[src/rtl/mips_pkg.sv]
// Shared definitions for the MIPS front end.
//   word_t           32-bit machine word
//   fetch_state_t    fetch FSM states (BOOT / ISSUE / HOLD)
//   MIPS_NOP         canonical NOP encoding (sll $0,$0,0)
//   DEFAULT_RESET_PC default PC after reset
//   align_word()     forces a byte address onto a word boundary
package mips_pkg;

    typedef logic [31:0] word_t;

    typedef enum logic [1:0] {
        FETCH_BOOT  = 2'd0,
        FETCH_ISSUE = 2'd1,
        FETCH_HOLD  = 2'd2
    } fetch_state_t;

    localparam word_t MIPS_NOP         = 32'h0000_0000;
    localparam word_t DEFAULT_RESET_PC = 32'h0000_0000;

    function automatic word_t align_word(input word_t addr);
        return {addr[31:2], 2'b00};
    endfunction

endpackage

[src/rtl/fetch_stage_if.sv]
// Instruction-memory request/acknowledge bus.
//   req    fetch request (fetch -> memory)
//   addr   word address of the fetch (fetch -> memory)
//   ack    rdata holds the requested instruction (memory -> fetch)
//   rdata  instruction word (memory -> fetch)
// Modports: master = fetch stage, slave = instruction memory.
interface fetch_stage_if;
    logic        req;
    logic [31:0] addr;
    logic        ack;
    logic [31:0] rdata;

    modport master (output req, output addr, input ack, input rdata);
    modport slave  (input req, input addr, output ack, output rdata);
endinterface

[src/rtl/fetch_hold_buf.sv]
// One-entry skid register for a fetched instruction that could not enter
// IF/ID because the pipeline was stalled when the memory acknowledged.
//   clk, rst_n            clock, asynchronous active-low reset
//   load                  capture {load_pc, load_instr}
//   drain                 entry consumed, buffer becomes empty
//   clear                 discard the entry (flush); wins over load/drain
//   valid, buf_pc, buf_instr   stored entry
module fetch_hold_buf
    import mips_pkg::*;
(
    input  logic  clk,
    input  logic  rst_n,
    input  logic  load,
    input  logic  drain,
    input  logic  clear,
    input  word_t load_pc,
    input  word_t load_instr,
    output logic  valid,
    output word_t buf_pc,
    output word_t buf_instr
);

    logic  valid_reg;
    word_t pc_reg;
    word_t instr_reg;

    always_ff @(posedge clk or negedge rst_n) begin
        if (!rst_n) begin
            valid_reg <= 1'b0;
            pc_reg    <= '0;
            instr_reg <= '0;
        end else if (clear) begin
            valid_reg <= 1'b0;
        end else if (load) begin
            valid_reg <= 1'b1;
            pc_reg    <= load_pc;
            instr_reg <= load_instr;
        end else if (drain) begin
            valid_reg <= 1'b0;
        end
    end

    assign valid     = valid_reg;
    assign buf_pc    = pc_reg;
    assign buf_instr = instr_reg;

endmodule

[src/rtl/fetch_stage.sv]
// Instruction-fetch stage: PC register, imem req/ack handshake and the
// IF/ID pipeline register, controlled by the hazard unit (stall) and the
// branch unit (redirect).
//   clk, rst_n     clock, asynchronous active-low reset
//   next_pc        selected next PC from the PC mux (bits [1:0] ignored)
//   redirect       taken branch/jump: flushes the stage, loads next_pc
//   stall          hold IF/ID and freeze the PC
//   pc_out         current PC
//   imem           fetch_stage_if master: req/addr out, ack/rdata in
//   ifid_valid/pc/pc4/instr   IF/ID register (instr = NOP_INSTR on bubble)
// Optional feature macro FETCH_PERF_EN adds wrapping counters
//   perf_fetched (instructions written into IF/ID) and
//   perf_stall (cycles with stall=1 or an unacknowledged request).
module fetch_stage
    import mips_pkg::*;
#(
    parameter word_t RESET_PC  = DEFAULT_RESET_PC,
    parameter word_t NOP_INSTR = MIPS_NOP
) (
    input  logic          clk,
    input  logic          rst_n,
    input  word_t         next_pc,
    input  logic          redirect,
    input  logic          stall,
    output word_t         pc_out,
    fetch_stage_if.master imem,
    output logic          ifid_valid,
    output word_t         ifid_pc,
    output word_t         ifid_pc4,
    output word_t         ifid_instr
`ifdef FETCH_PERF_EN
    ,
    output logic [31:0]   perf_fetched,
    output logic [31:0]   perf_stall
`endif
);

    fetch_state_t state_reg, state_next;
    word_t        pc_reg, pc_next;
    logic         ifid_valid_reg, ifid_valid_next;
    word_t        ifid_pc_reg, ifid_pc_next;
    word_t        ifid_pc4_reg, ifid_pc4_next;
    word_t        ifid_instr_reg, ifid_instr_next;

    logic         buf_load, buf_drain, buf_clear;
    logic         buf_valid;
    word_t        buf_pc, buf_instr;

    fetch_hold_buf u_hold_buf (
        .clk        (clk),
        .rst_n      (rst_n),
        .load       (buf_load),
        .drain      (buf_drain),
        .clear      (buf_clear),
        .load_pc    (pc_reg),
        .load_instr (imem.rdata),
        .valid      (buf_valid),
        .buf_pc     (buf_pc),
        .buf_instr  (buf_instr)
    );

    always_ff @(posedge clk or negedge rst_n) begin
        if (!rst_n) begin
            state_reg      <= FETCH_BOOT;
            pc_reg         <= RESET_PC;
            ifid_valid_reg <= 1'b0;
            ifid_pc_reg    <= '0;
            ifid_pc4_reg   <= '0;
            ifid_instr_reg <= NOP_INSTR;
        end else begin
            state_reg      <= state_next;
            pc_reg         <= pc_next;
            ifid_valid_reg <= ifid_valid_next;
            ifid_pc_reg    <= ifid_pc_next;
            ifid_pc4_reg   <= ifid_pc4_next;
            ifid_instr_reg <= ifid_instr_next;
        end
    end

    always_comb begin
        state_next      = state_reg;
        pc_next         = pc_reg;
        ifid_valid_next = ifid_valid_reg;
        ifid_pc_next    = ifid_pc_reg;
        ifid_pc4_next   = ifid_pc4_reg;
        ifid_instr_next = ifid_instr_reg;
        buf_load        = 1'b0;
        buf_drain       = 1'b0;
        buf_clear       = 1'b0;

        if (redirect) begin
            // Flush beats stall and ack; any data arriving this cycle
            // belongs to the wrong path and is dropped.
            pc_next         = align_word(next_pc);
            ifid_valid_next = 1'b0;
            ifid_instr_next = NOP_INSTR;
            buf_clear       = 1'b1;
            state_next      = FETCH_ISSUE;
        end else begin
            unique case (state_reg)
                FETCH_BOOT: begin
                    state_next = FETCH_ISSUE;
                end
                FETCH_ISSUE: begin
                    if (imem.ack && !stall) begin
                        ifid_valid_next = 1'b1;
                        ifid_pc_next    = pc_reg;
                        ifid_pc4_next   = pc_reg + 32'd4;
                        ifid_instr_next = imem.rdata;
                        pc_next         = align_word(next_pc);
                    end else if (imem.ack) begin
                        // Data arrived while decode is stalled: park it so
                        // the memory is never asked twice for one word.
                        buf_load   = 1'b1;
                        state_next = FETCH_HOLD;
                    end else if (!stall) begin
                        ifid_valid_next = 1'b0;
                        ifid_instr_next = NOP_INSTR;
                    end
                end
                FETCH_HOLD: begin
                    if (!stall && buf_valid) begin
                        ifid_valid_next = 1'b1;
                        ifid_pc_next    = buf_pc;
                        ifid_pc4_next   = buf_pc + 32'd4;
                        ifid_instr_next = buf_instr;
                        buf_drain       = 1'b1;
                        pc_next         = align_word(next_pc);
                        state_next      = FETCH_ISSUE;
                    end
                end
                default: begin
                    state_next = FETCH_BOOT;
                end
            endcase
        end
    end

    assign pc_out     = pc_reg;
    assign imem.req   = (state_reg == FETCH_ISSUE);
    assign imem.addr  = pc_reg;
    assign ifid_valid = ifid_valid_reg;
    assign ifid_pc    = ifid_pc_reg;
    assign ifid_pc4   = ifid_pc4_reg;
    assign ifid_instr = ifid_instr_reg;

`ifdef FETCH_PERF_EN
    logic [31:0] perf_fetched_reg;
    logic [31:0] perf_stall_reg;
    logic        fetched_now;
    logic        stalled_now;

    assign fetched_now = !redirect && !stall &&
                         ((state_reg == FETCH_ISSUE && imem.ack) ||
                          (state_reg == FETCH_HOLD && buf_valid));
    assign stalled_now = stall || (state_reg == FETCH_ISSUE && !imem.ack);

    always_ff @(posedge clk or negedge rst_n) begin
        if (!rst_n) begin
            perf_fetched_reg <= '0;
            perf_stall_reg   <= '0;
        end else begin
            if (fetched_now) perf_fetched_reg <= perf_fetched_reg + 32'd1;
            if (stalled_now) perf_stall_reg   <= perf_stall_reg + 32'd1;
        end
    end

    assign perf_fetched = perf_fetched_reg;
    assign perf_stall   = perf_stall_reg;
`endif

endmodule

[src/flat_wrapper.sv]
// flat-port wrapper written by rule: the top's interface ports become plain ports
module fetch_stage_flat import mips_pkg::*;
#(
    parameter word_t RESET_PC  = DEFAULT_RESET_PC,
    parameter word_t NOP_INSTR = MIPS_NOP
)
  (clk, rst_n, next_pc, redirect, stall, pc_out, ifid_valid, ifid_pc, ifid_pc4, ifid_instr, imem_req, imem_addr, imem_ack, imem_rdata);
  fetch_stage_if imem_i ();
  input  logic clk;
  input  logic rst_n;
  input  word_t next_pc;
  input  logic redirect;
  input  logic stall;
  output word_t pc_out;
  output logic ifid_valid;
  output word_t ifid_pc;
  output word_t ifid_pc4;
  output word_t ifid_instr;
  output wire logic [$bits(imem_i.req)-1:0] imem_req;
  output wire logic [$bits(imem_i.addr)-1:0] imem_addr;
  input wire logic [$bits(imem_i.ack)-1:0] imem_ack;
  input wire logic [$bits(imem_i.rdata)-1:0] imem_rdata;
  assign imem_req = imem_i.req;
  assign imem_addr = imem_i.addr;
  assign imem_i.ack = imem_ack;
  assign imem_i.rdata = imem_rdata;
  fetch_stage #(.RESET_PC(RESET_PC), .NOP_INSTR(NOP_INSTR)) u_core (.clk(clk), .rst_n(rst_n), .next_pc(next_pc), .redirect(redirect), .stall(stall), .pc_out(pc_out), .imem(imem_i), .ifid_valid(ifid_valid), .ifid_pc(ifid_pc), .ifid_pc4(ifid_pc4), .ifid_instr(ifid_instr));
endmodule
[config.mk]
export PLATFORM = ihp-sg13g2
export DESIGN_NAME = fetch_stage_flat
export DESIGN_NICKNAME = d
export VERILOG_FILES = /design/src/rtl/mips_pkg.sv /design/src/rtl/fetch_stage_if.sv /design/src/rtl/fetch_hold_buf.sv /design/src/rtl/fetch_stage.sv /design/src/flat_wrapper.sv
export SDC_FILE = /design/constraint.sdc
export NUM_CORES = 1
export LEC_CHECK = 0
export ABC_AREA = 0
export BUFFER_PORTS_ARGS = -buffer_cell sg13g2_buf_2
export CAP_MARGIN = 20
export CORE_ASPECT_RATIO = 0.5
export CORE_UTILIZATION = 48
export DETAILED_ROUTE_END_ITERATION = 10
export PLACE_DENSITY_LB_ADDON = 0.2
export SLEW_MARGIN = 40
export SYNTH_ARGS = -nofsm -noshare
export SYNTH_HDL_FRONTEND = slang
export SYNTH_SLANG_ARGS = --single-unit
[constraint.sdc]
create_clock -name clk -period 1.93 [get_ports clk]
set_clock_uncertainty 0.2 [all_clocks]
set_input_delay 0.193 -clock clk [delete_from_list [all_inputs] [get_ports clk]]
set_output_delay 0.193 -clock clk [all_outputs]
set_load 0.01 [all_outputs]
# Word level (Yosys, flattened, before mapping)
# Cells that the tools add are included.
[word_totals]
reg_bits = 196
latch_bits = 0
mem_bits_rw = 0
mem_bits_ro = 0
out_inout_bits = 162
memories = 0
[classes]
addsub = 2
n_mul = 0
div = 0
order_cmp = 0
n_eq_ne = 10
n_shift = 0
n_mux = 38
n_bitwise = 2
reduce_logical = 12
[ops]
columns = ["operator", "count"]
rows = [
  ["$mux 32", 12],
  ["$pmux 32 s2", 4],
  ["$add 32x3->32 const B", 2],
  ["$mux 1", 16],
  ["$ne 3x2->1 const B", 3],
  ["$mux 2", 4],
  ["$ne 4x3->1 const B", 2],
  ["$reduce_and 4->1", 2],
  ["$pmux 2 s3", 1],
  ["$reduce_and 3->1", 2],
  ["$reduce_bool 3->1", 2],
  ["$ne 2x1->1 const B", 2],
  ["$ne 3x3->1 const B", 1],
  ["$eq 2x1->1 const B", 1],
  ["$eq 2x2->1 const B", 1],
  ["$logic_and 1x1->1", 2],
  ["$logic_not 2->1", 1],
  ["$not 1->1", 2],
  ["$pmux 1 s2", 1],
  ["$reduce_and 2->1", 1],
  ["$reduce_bool 2->1", 1],
  ["$logic_not 1->1", 1],
]

# Depth between registers and ports, before layout
# Gate-level depths: netlist (run 1).
[logic_depth]
ltp_word = 8
ltp_mapped = 11
mapped_depth_nobuf = 6

# Modules after synthesis
# From an unflattened synthesis (run 1), not the netlist that was laid out.
[unflattened]
cells_unflattened = 773
area_unflattened_um2 = 16424.4
[modules_own_cells]
columns = ["module", "n_inst", "cells_each", "area_per_inst_um2", "seq_area_each_um2"]
rows = [
  ["fetch_stage", 1, 633, 11746.9, 6221.6],
  ["fetch_hold_buf", 1, 140, 4677.5, 3184.3],
]

# Least setup slack after synthesis (run 1)
# OpenSTA, ideal clock, no wires.
[synth_timing]
path_type = "reg2reg"
start = "register u_core.state_reg[0]"
end = "register u_core.ifid_pc4_reg[28] (netlist: u_core.ifid_pc4[28])"
setup_ps = 125
arrival_ps = 1361
slack_ps = 244
stages_incl_launch_ff = 12
n_path_buf = 5
synth_period_minus_slack_ps = 1686
cell_sequence = "dfrbpq_1 > buf_8 > nand2b_2 > buf_8 > mux2_2 > buf_8 > nor4_2 > buf_8 > nand4_1 > buf_4 > mux2_1 > nand3_1"
[synth_between]
elab_chain_len = 3
word_cells_on_any_way = 7
classes_between = "4 x eq/ne; 1 x mux; 2 x reduce/logical"
[synth_rtl]
columns = ["element", "line_no", "source"]
rows = [
  ["from (decl)", "fetch_stage.sv:38", "fetch_state_t state_reg, state_next;"],
  ["from (signal assigned)", "fetch_stage.sv:71", "state_reg <= state_next;"],
  ["$eq 2x2->1 or $eq 2x1->1 (tied branches)", "fetch_stage.sv:100", "unique case (state_reg)"],
  ["$ne 2x1->1 (no source line) or $reduce_bool 2->1 (tied branches)", "--", ""],
  ["$reduce_and 4->1 (no source line)", "--", ""],
  ["to (signal assigned)", "fetch_stage.sv:75", "ifid_pc4_reg <= ifid_pc4_next;"],
  ["to (decl)", "fetch_stage.sv:42", "word_t ifid_pc4_reg, ifid_pc4_next;"],
]
# Parallel ways exist; a longest one is shown, timed or not.
# A chain may end at the register's enable or synchronous reset.

# Final worst setup path (run 1)
[layout_timing]
start = "register u_core.state_reg[0]"
end = "register u_core.ifid_pc4_reg[23] (netlist: u_core.ifid_pc4[23])"
# The elaborated chain is that of the path after synthesis.

==> results.toml, run 1 <==
[pwr]
ir_drop_uv = 8298
power_mw = 11.79
power_leakage_nw = 883.4
p_per_area_nw_per_um2 = 567.0

[synthesis]
synth_comb_area_leader = "multiplexers"
synth_xor_area_frac = 0.02084
synth.mux.area_fraction = 0.1736
synth_cell_types = 33
synth_compound_area_frac = 0.07648
synth-warning-count = 1
syn_area_per_cell_um2 = 21.00
syn_inst = 763
yosys.area_share.simple = 0.09026
synth_area_um2 = 16020
seq_area_frac_synth = 0.5748
yosys_register_bits = 188

[grt]
grt-ovfl-total = 0
grt_pass1_vias = 7293
grt_max_degree = 17
antenna_found_initial = 0
grt_pass1_wl_mm = 52.72
grt_usage = 0.09377

[setup_path]
cp.required_ns = 1.97
crit_chain = "nand2b_2 -> buf_1 -> mux2_2 -> nor4_2 -> buf_4 -> buf_1 -> nand4_1 -> xor2_1 -> o21ai_1"
critPathSlowestCell = "mux2_2"
rr_endpoint = "u_core.ifid_pc4[23]"
r2r_setup_slack_ns = 0.08
crit_fanout = 6
slowest_delay_ns = 0.25
rr_startpoint = "u_core.state_reg[0]"
path_class = "reg -> reg"
path_common_cell = "buf_1"
worst_ep_arrival_time_ns = 1.89
worst_setup_path_start_kind = "register"
worst_r2r_path_depth = 9
end_kind = "register"

[route]
ant_nets = 0
post_drt_wl_per_cell_um = 30.43
vias_per_cell = 5.997
drt-initial-drc-count = 353
drc = 0
wl_mm = 34.75
num_vias = 6849
dr.pass1.iters = 4

[finish]
multiInputGateArea_um2 = 5792
seqCellArea_um2 = 9212
fin_area_um2 = 20790
drive_gt1_frac = 0.2750
stdcell_count = 1142
final_core_util = 0.6466
finalNetCount = 1209
diodes = 0
final.fill_count = 1536
area_growth_pct = 29.75

[placed_design]
dp_hpwl_mm = 25.50
portBuffers = 220
dp.cells = 1011
placed_area_um2 = 18060
dp_slack_ns = 0.03257
gp_congestion = 0.5136

[worst_hold_path]
holdPathStages = 6
hp-class = "in -> reg"
hold-path-endpoint = "u_core.ifid_instr[26]"
min_from = "imem_ack"

[floorplanning]
start_util = 0.4983
die_w_um = 293.4
num_io_pins = 231
row_count = 33
tapCellCount = 0
fp.dieH_um = 164.2
core_area_um2 = 32150
die_area_um2 = 48170

[clock_tree]
clock-sinks = 188
htreeDepth = 5
cts_tree = "done"
cts-root-buf = "buf_8"
cts.clk_slew.worst_paths_ns = 0.03
numCtsBuffers = 49
clock_latency_ns = 0.37
cts_buffer_depth = 3

[sta]
drv_slew = 0
hold_violations = 0
fin_crit_sh = 0.9595
drv_fanout = 1
setup_tns_ns = 0
fin_crit_ns = 1.852
setup_viol = 0
slew_headroom = 0.7952
rsz0062_at_grt = "true"
setup_ws_ns = 0.07826
worst_pin_slew_ns = 0.5134
timing.hold.ws_ns = 0.03473
fmaxAchievable_ghz = 0.5400

[outcome]
run_status = "finished with violations"
violations = "max-fanout violations"

[job]
maxCapViolCount = 0
cell usage in the layout, fill, tap and decap left out, types with 17 or more instances in the layout:
cell           Yosys  final
buf_8              9     38
buf_1             67    102
dlygate4sd3_1      0     66
inv_1             13     17
mux2_1           139    139
buf_2             11    234
nand2_1           95     95
o21ai_1           73     73
a22oi_1           32     32
dfrbpq_1         188    187
cell usage after synthesis:
| cell | count | area (um2) |
|---|---|---|
| nand2b_1 | 3 | 27.22 |
| nand3b_1 | 4 | 50.80 |
| nor3_1 | 2 | 18.14 |
| or4_1 | 1 | 14.52 |
| nand3_1 | 9 | 81.65 |
| nand2b_2 | 1 | 14.52 |
| mux2_2 | 13 | 259.5 |
| or2_1 | 1 | 9.072 |
| and4_1 | 3 | 43.55 |
| and3_1 | 5 | 63.50 |
| a21o_1 | 4 | 50.80 |
| nand4_1 | 12 | 130.6 |
| a21oi_1 | 15 | 136.1 |
| dfrbpq_1 | 188 | 9210 |
| a21oi_2 | 1 | 14.52 |
| nor4_2 | 3 | 65.32 |
| buf_8 | 9 | 212.3 |
| buf_1 | 67 | 486.3 |
| a221oi_1 | 1 | 14.52 |
| nand2_1 | 95 | 689.5 |
| buf_4 | 4 | 58.06 |
| buf_16 | 2 | 90.72 |
| buf_2 | 11 | 99.79 |
| a22oi_1 | 32 | 347.2 |
| o21ai_1 | 73 | 662.3 |
| nor2b_1 | 7 | 63.50 |
| tielo | 1 | 7.258 |
| xor2_1 | 14 | 203.2 |
| inv_1 | 13 | 70.76 |
| nor2_1 | 9 | 65.32 |
| xnor2_1 | 9 | 130.6 |
| mux2_1 | 139 | 2522 |
| and2_1 | 12 | 108.9 |
report_power, final:
group	switching [mW]	internal [mW]	total, mW
clock network	1.24	2.47	3.71
registers	0.340	6.24	6.58
logic	0.670	0.834	1.50
total	2.25	9.54	11.8
logic make-up after synthesis:
logic type	Yosys count
AO/OA/AOI/OAI	126
other	1
XOR/XNOR	23
AND/OR/NAND/NOR	167
multiplexers	152
flip-flops	188
buffers and inverters	106
layer usage:
| layer | wire length (um) | vias up | global-route usage |
|---|---|---|---|
| Metal1 | - | 3523 | - |
| Metal2 | 20440 | 3218 | 0.2464 |
| Metal3 | 13740 | 108 | 0.1393 |
| Metal4 | 560 | 0 | 0.001738 |
| Metal5 | 0 | - | 0 |
critical path, delay by kind of cell (launching register included):
family,cells,cell delay (ns)
mux,1,0.25
flops,1,0.20
compound gates,1,0.10
simple gates,3,0.43
xor+xnor,1,0.14
buf+inv,3,0.40
how the worst max path moves through the flow:
stage / startpoint / end / slack [ns] / depth (start not counted)
2_1_floorplan: u_core.state_reg[0] / u_core.ifid_pc4[28] / 0.24 / 11
3_3_place_gp: u_core.state_reg[1] / u_core.ifid_pc4[31] / 0.07 / 8
3_5_place_dp: u_core.state_reg[1] / u_core.ifid_pc4[31] / 0.03 / 8
4_1_cts: u_core.state_reg[1] / u_core.ifid_pc4[31] / 0.03 / 8
5_1_grt: u_core.state_reg[1] / u_core.ifid_pc4[23] / -0.05 / 9
6_report: u_core.state_reg[0] / u_core.ifid_pc4[23] / 0.08 / 9
final cells by class:
class / instances / share of cell area
flip-flops and latches: 188 / 0.4431
multi-input cells: 468 / 0.2786
repair buffers: 412 / 0.1987
clock buffers: 49 / 0.07235
inverters: 13 / 0.003404
tie cells: 8 / 0.002793
clock inverters: 4 / 0.001047
what timing repair did:
action,CTS,global route
setup endpoints to repair,0,24
setup buffers,0,12
resized for setup,0,4
hold buffers,66,0
endpoints found under the hold margin,102,0
(Power assumes the default switching activity.)
==> run 2: changes to the inputs <==
--- a/config.mk
+++ b/config.mk
@@ -8,8 +8,11 @@
 export ABC_AREA = 0
 export BUFFER_PORTS_ARGS = -buffer_cell sg13g2_buf_2
 export CAP_MARGIN = 20
+export CELL_PAD_IN_SITES_DETAIL_PLACEMENT = 0
+export CELL_PAD_IN_SITES_GLOBAL_PLACEMENT = 2
 export CORE_ASPECT_RATIO = 0.5
-export CORE_UTILIZATION = 48
+export CORE_UTILIZATION = 38
+export CTS_BUF_LIST = sg13g2_buf_4 sg13g2_buf_8
 export DETAILED_ROUTE_END_ITERATION = 10
 export PLACE_DENSITY_LB_ADDON = 0.2
 export SLEW_MARGIN = 40
==> run 2 against run 1 <==
Against the previous run: the run still ends with max-fanout violations unresolved; global-route usage down 1.6 points; sequential share of layout area increased by 0.62 points; via count fell by 3.4%; fmax increased by 3.1%; design area is 1.4% lower; highest routed layer unchanged.
==> results.toml, run 2 (synthesized netlist as in run 1, its figures left out) <==
[grt]
grt_pass1_wl_mm = 52.99
grt_usage = 0.07774
grt-ovfl-total = 0
grt_max_degree = 17
grt_pass1_vias = 7313
antenna_found_initial = 0

[clock_tree]
cts.clk_slew.worst_paths_ns = 0.03
cts_tree = "done"
numCtsBuffers = 49
clock-sinks = 188
cts-root-buf = "buf_8"
cts_buffer_depth = 3
clock_latency_ns = 0.31
htreeDepth = 5

[route]
routed-wl-metal3_mm = 14.13
ant_nets = 0
wl_metal4_um = 167
dr.pass1.iters = 4
drc = 0
wl_mm = 34.61
drt-initial-drc-count = 241
vias_per_cell = 5.787
num_vias = 6614
metal2Wirelength_mm = 20.31
post_drt_wl_per_cell_um = 30.28

[sta]
drv_fanout = 1
setup_viol = 0
setup_ws_ns = 0.1331
hold_violations = 0
worst_pin_slew_ns = 0.3060
rsz0062_at_grt = "false"
fin_crit_sh = 0.9310
slew_headroom = 0.8780
setup_tns_ns = 0
fmaxAchievable_ghz = 0.5565
fin_crit_ns = 1.797
drv_slew = 0

[setup_path]
startpoint = "u_core.state_reg[0]"
crit_fanout = 8
end_kind = "register"
path_class = "reg -> reg"
worst_setup_path_start_kind = "register"
cp.required_ns = 1.91
worst_ep_arrival_time_ns = 1.78
rr_startpoint = "u_core.state_reg[0]"

[pwr]
intPower_mw = 8.945
power_leakage_nw = 1467
swShare = 0.1905
power_frac_clock = 0.270
ir_drop_uv = 6607
combPwrFrac = 0.136
power_mw = 11.05
p_seq_frac = 0.594
p_sw_mw = 2.105
p_per_area_nw_per_um2 = 539.2

[finish]
diodes = 0
drive_gt1_frac = 0.2791
layout_common_cells = "buf_2, dfrbpq_1, mux2_1"
finalNetCount = 1210
final.fill_count = 2390
stdcell_count = 1143
layout_commonest_cell = "buf_2"
fin_area_um2 = 20500
area_growth_pct = 27.94

[outcome]
violations = "max-fanout violations"
run_status = "finished with violations"

[floorplanning]
die_w_um = 325.4
core_area_um2 = 41640
row_count = 38
tapCellCount = 0
fp.dieH_um = 180.2
num_io_pins = 231
die_area_um2 = 58640
start_util = 0.3848

[placed_design]
dp.cells = 1021
portBuffers = 220
placed_area_um2 = 18190
dp_slack_ns = 0.02384
gp_congestion = 0.4955
dp_hpwl_mm = 26.71

[job]
maxCapViolCount = 0

[worst_hold_path]
min_from = "imem_ack"
hp-class = "in -> reg"
## run 2: final cells by class
cell class              count  area (um2)  share of cell area
tie cells                   8       58.06            0.002832
multi-input cells         468        5792              0.2825
clock inverters             4       21.77            0.001062
repair buffers            413        4191              0.2045
clock buffers              49        1156             0.05638
inverters                  13       70.76            0.003452
flip-flops and latches    188        9210              0.4493
## run 2: power groups by stage
stage,clock (mW),combinational [mW],sequential [mW]
2_1_floorplan,0,0.724,6.61
3_3_place_gp,0,1.44,6.60
3_5_place_dp,0,1.45,6.62
4_1_cts,3.02,1.54,6.58
5_1_grt,3.20,1.66,6.65
6_report,2.98,1.50,6.57
## run 2: worst paths after layout
kind	endpoint	slack, ns	cells after the start
setup / recovery	u_core.ifid_pc4[31]	0.13	10
hold / removal	u_core.state_reg[1]	0.06	4
setup reg to reg	u_core.ifid_pc4[31]	0.13	10
hold reg to reg	u_core.ifid_pc4[23]	0.08	2
max in group asynchronous	u_core.imem.addr[20]	0.98	4
min in group asynchronous	u_core.imem.addr[10]	0.13	2
## run 2: through the flow
step	util	hold WS, ns
after detailed placement	0.4369	0.07517
after global placement	0.4367	0.07331
final	0.4922	0.06330
after floorplan	-	0.06252
after global routing	0.4922	0.06696
after CTS	0.4906	0.04126
## run 2: per-layer routing
| metal | vias to the layer above | track usage | part of all wire |
|---|---|---|---|
| Metal1 | 3539 | - | - |
| Metal2 | 3036 | 0.2012 | 0.59 |
| Metal3 | 39 | 0.1184 | 0.41 |
| Metal4 | 0 | 0 | 0.0048 |
| Metal5 | - | 0 | 0 |
## run 2: timing repair
| action | 4_1_cts | 5_1_grt |
|---|---|---|
| resized for setup | 0 | 2 |
| hold endpoints to repair | 97 | 0 |
| hold buffers | 65 | 0 |
| setup endpoints to repair | 0 | 17 |
| setup buffers | 0 | 4 |
## run 2: worst max-delay path, stage by stage, from the launching register on
cell      delay, ns
dfrbpq_1       0.20
nand2b_2       0.10
buf_8          0.09
buf_8          0.08
buf_4          0.11
mux2_2         0.19
nor4_2         0.19
nand4_1        0.16
buf_1          0.14
xor2_1         0.12
o21ai_1        0.09
==> run 3: changes to the inputs <==
--- a/config.mk
+++ b/config.mk
@@ -8,10 +8,8 @@
 export ABC_AREA = 0
 export BUFFER_PORTS_ARGS = -buffer_cell sg13g2_buf_2
 export CAP_MARGIN = 20
-export CELL_PAD_IN_SITES_DETAIL_PLACEMENT = 0
-export CELL_PAD_IN_SITES_GLOBAL_PLACEMENT = 2
 export CORE_ASPECT_RATIO = 0.5
-export CORE_UTILIZATION = 38
+export CORE_UTILIZATION = 55
 export CTS_BUF_LIST = sg13g2_buf_4 sg13g2_buf_8
 export DETAILED_ROUTE_END_ITERATION = 10
 export PLACE_DENSITY_LB_ADDON = 0.2
==> run 3 against run 2 <==
Against the previous run: the flow still finishes with violations (max-fanout violations); register-to-register slack hardly changed; core utilization grew 23 points; combinational power barely moved; global-route usage is 2.3 points higher; sequential power is essentially flat; critical endpoint is now u_core.ifid_pc4[30]; largest cell class unchanged; largest power group unchanged.
==> results.toml, run 3 (synthesized netlist as in run 1, its figures left out) <==
[clock_tree]
clock-sinks = 188
cts.clk_slew.worst_paths_ns = 0.03
numCtsBuffers = 49
clock_latency_ns = 0.30
cts_tree = "done"
htreeDepth = 5
cts_buffer_depth = 3
cts-root-buf = "buf_8"

[placed_design]
portBuffers = 220
gp_congestion = 0.5324
dp_slack_ns = 0.04115
dp_hpwl_mm = 24.91
placed_area_um2 = 18040

[route]
post_drt_wl_per_cell_um = 29.28
drc = 0
num_vias = 6800
dr.pass1.iters = 5
drt-initial-drc-count = 371
ant_nets = 0
vias_per_cell = 5.981
wl_mm = 33.29

[grt]
grt_pass1_wl_mm = 51.30
grt_max_degree = 17
antenna_found_initial = 0
grt_usage = 0.1008
grt_pass1_vias = 7269
grt-ovfl-total = 0

[finish]
layout_commonest_cell = "buf_2"
diodes = 0
drive_gt1_frac = 0.2735
area_growth_pct = 27.00
fin_area_um2 = 20350
finalNetCount = 1204
layout_common_cells = "buf_2, dfrbpq_1, mux2_1"

[pwr]
p_sw_mw = 2.108
power_frac_clock = 0.268
swShare = 0.1909
combPwrFrac = 0.136
ir_drop_uv = 19200
p_per_area_nw_per_um2 = 542.6
intPower_mw = 8.932
p_seq_frac = 0.596
power_leakage_nw = 667.4

[floorplanning]
start_util = 0.5675
tapCellCount = 0
num_io_pins = 231
die_area_um2 = 43030
fp.dieH_um = 155.7
row_count = 31
core_area_um2 = 28240
die_w_um = 276.4

[setup_path]
slowest_delay_ns = 0.23
startpoint = "u_core.state_reg[0]"
critPathSlowestCell = "buf_1"
path_delay_family = "buffers and inverters"
worst-path-stages = 9
r2r_setup_slack_ns = 0.15
worst_ep_arrival_time_ns = 1.75
crit_chain = "buf_1 -> nor2b_1 -> buf_2 -> buf_1 -> mux2_2 -> and4_1 -> nand4_1 -> xor2_1 -> o21ai_1"
end_kind = "register"
path_common_cell = "buf_1"
crit_end = "u_core.ifid_pc4[30]"
rr_endpoint = "u_core.ifid_pc4[30]"
cp_num_buf_inv = 3
cp.required_ns = 1.90
rr_startpoint = "u_core.state_reg[0]"
worst_setup_path_start_kind = "register"
crit_fanout = 7
path_class = "reg -> reg"
worst_r2r_path_depth = 9

[outcome]
run_status = "finished with violations"
violations = "max-fanout violations"

[worst_hold_path]
hp-class = "in -> reg"

[sta]
setup_tns_ns = 0
rsz0062_at_grt = "false"
setup_ws_ns = 0.1474
hold_violations = 0
timing.hold.ws_ns = 0.06584
fin_crit_ns = 1.783
slew_headroom = 0.8551
setup_viol = 0
drv_fanout = 1
drv_slew = 0
worst_pin_slew_ns = 0.3632
fmaxAchievable_ghz = 0.5610
fin_crit_sh = 0.9236

[job]
maxCapViolCount = 0
## run 3: power by group through the flow
stage          clock (mW)  sequential (mW)  combinational, mW
2_1_floorplan           0             6.61              0.724
3_3_place_gp            0             6.60               1.39
3_5_place_dp            0             6.62               1.42
4_1_cts              2.99             6.58               1.51
5_1_grt              3.16             6.65               1.63
6_report             2.96             6.58               1.50
## run 3: layer usage
| layer | share of wire | wire, um | global-route usage | vias to the layer above |
|---|---|---|---|---|
| Metal1 | - | - | - | 3513 |
| Metal2 | 0.58 | 19400 | 0.2716 | 3188 |
| Metal3 | 0.40 | 13430 | 0.1467 | 99 |
| Metal4 | 0.014 | 457 | 0 | 0 |
| Metal5 | 0 | 0 | 0 | - |
## run 3: worst register-to-register path: stages, from the launching register on
cell and delay (ns):
dfrbpq_1 0.17, buf_1 0.11, nor2b_1 0.10, buf_2 0.15, buf_1 0.23, mux2_2 0.19, and4_1 0.14, nand4_1 0.13
xor2_1 0.13, o21ai_1 0.10
## run 3: worst min path at each step
stage / slack (ns) / startpoint / depth (start not counted) / to
after floorplan: 0.06 / u_core.u_hold_buf.buf_pc[27] / 2 / u_core.u_hold_buf.buf_pc[27]
after detailed placement: 0.08 / u_core.ifid_instr[1] / 2 / u_core.ifid_instr[1]
after CTS: 0.05 / imem_ack / 5 / u_core.ifid_instr[21]
final: 0.07 / imem_ack / 5 / u_core.ifid_instr[21]
after global routing: 0.07 / imem_ack / 5 / u_core.ifid_instr[21]
after global placement: 0.07 / u_core.ifid_instr[26] / 2 / u_core.ifid_instr[26]
## run 3: through the flow
stage,utilization,total power [mW],instances
6_report,0.7207,11.04,1137
5_1_grt,0.7207,11.44,1137
4_1_cts,0.7181,11.08,1129
3_5_place_dp,0.6388,8.036,1011
3_3_place_gp,0.6388,7.985,1011
2_1_floorplan,-,7.332,770
## run 3: layout make-up
| type | count | area (um2) |
|---|---|---|
| fillers | 1193 | 7887 |
| clock inverters | 4 | 21.77 |
| tie cells | 8 | 58.06 |
| repair buffers | 407 | 4039 |
| flip-flops and latches | 188 | 9212 |
| inverters | 13 | 70.76 |
| multi-input cells | 468 | 5792 |
| clock buffers | 49 | 1156 |
## run 3: repair_timing
item                                    in CTS  in global routing
hold endpoints to repair                    97                  0
endpoints found under the setup margin       0                 11
setup buffers                                0                  8
hold buffers                                65                  0
gates resized for setup                      0                  5
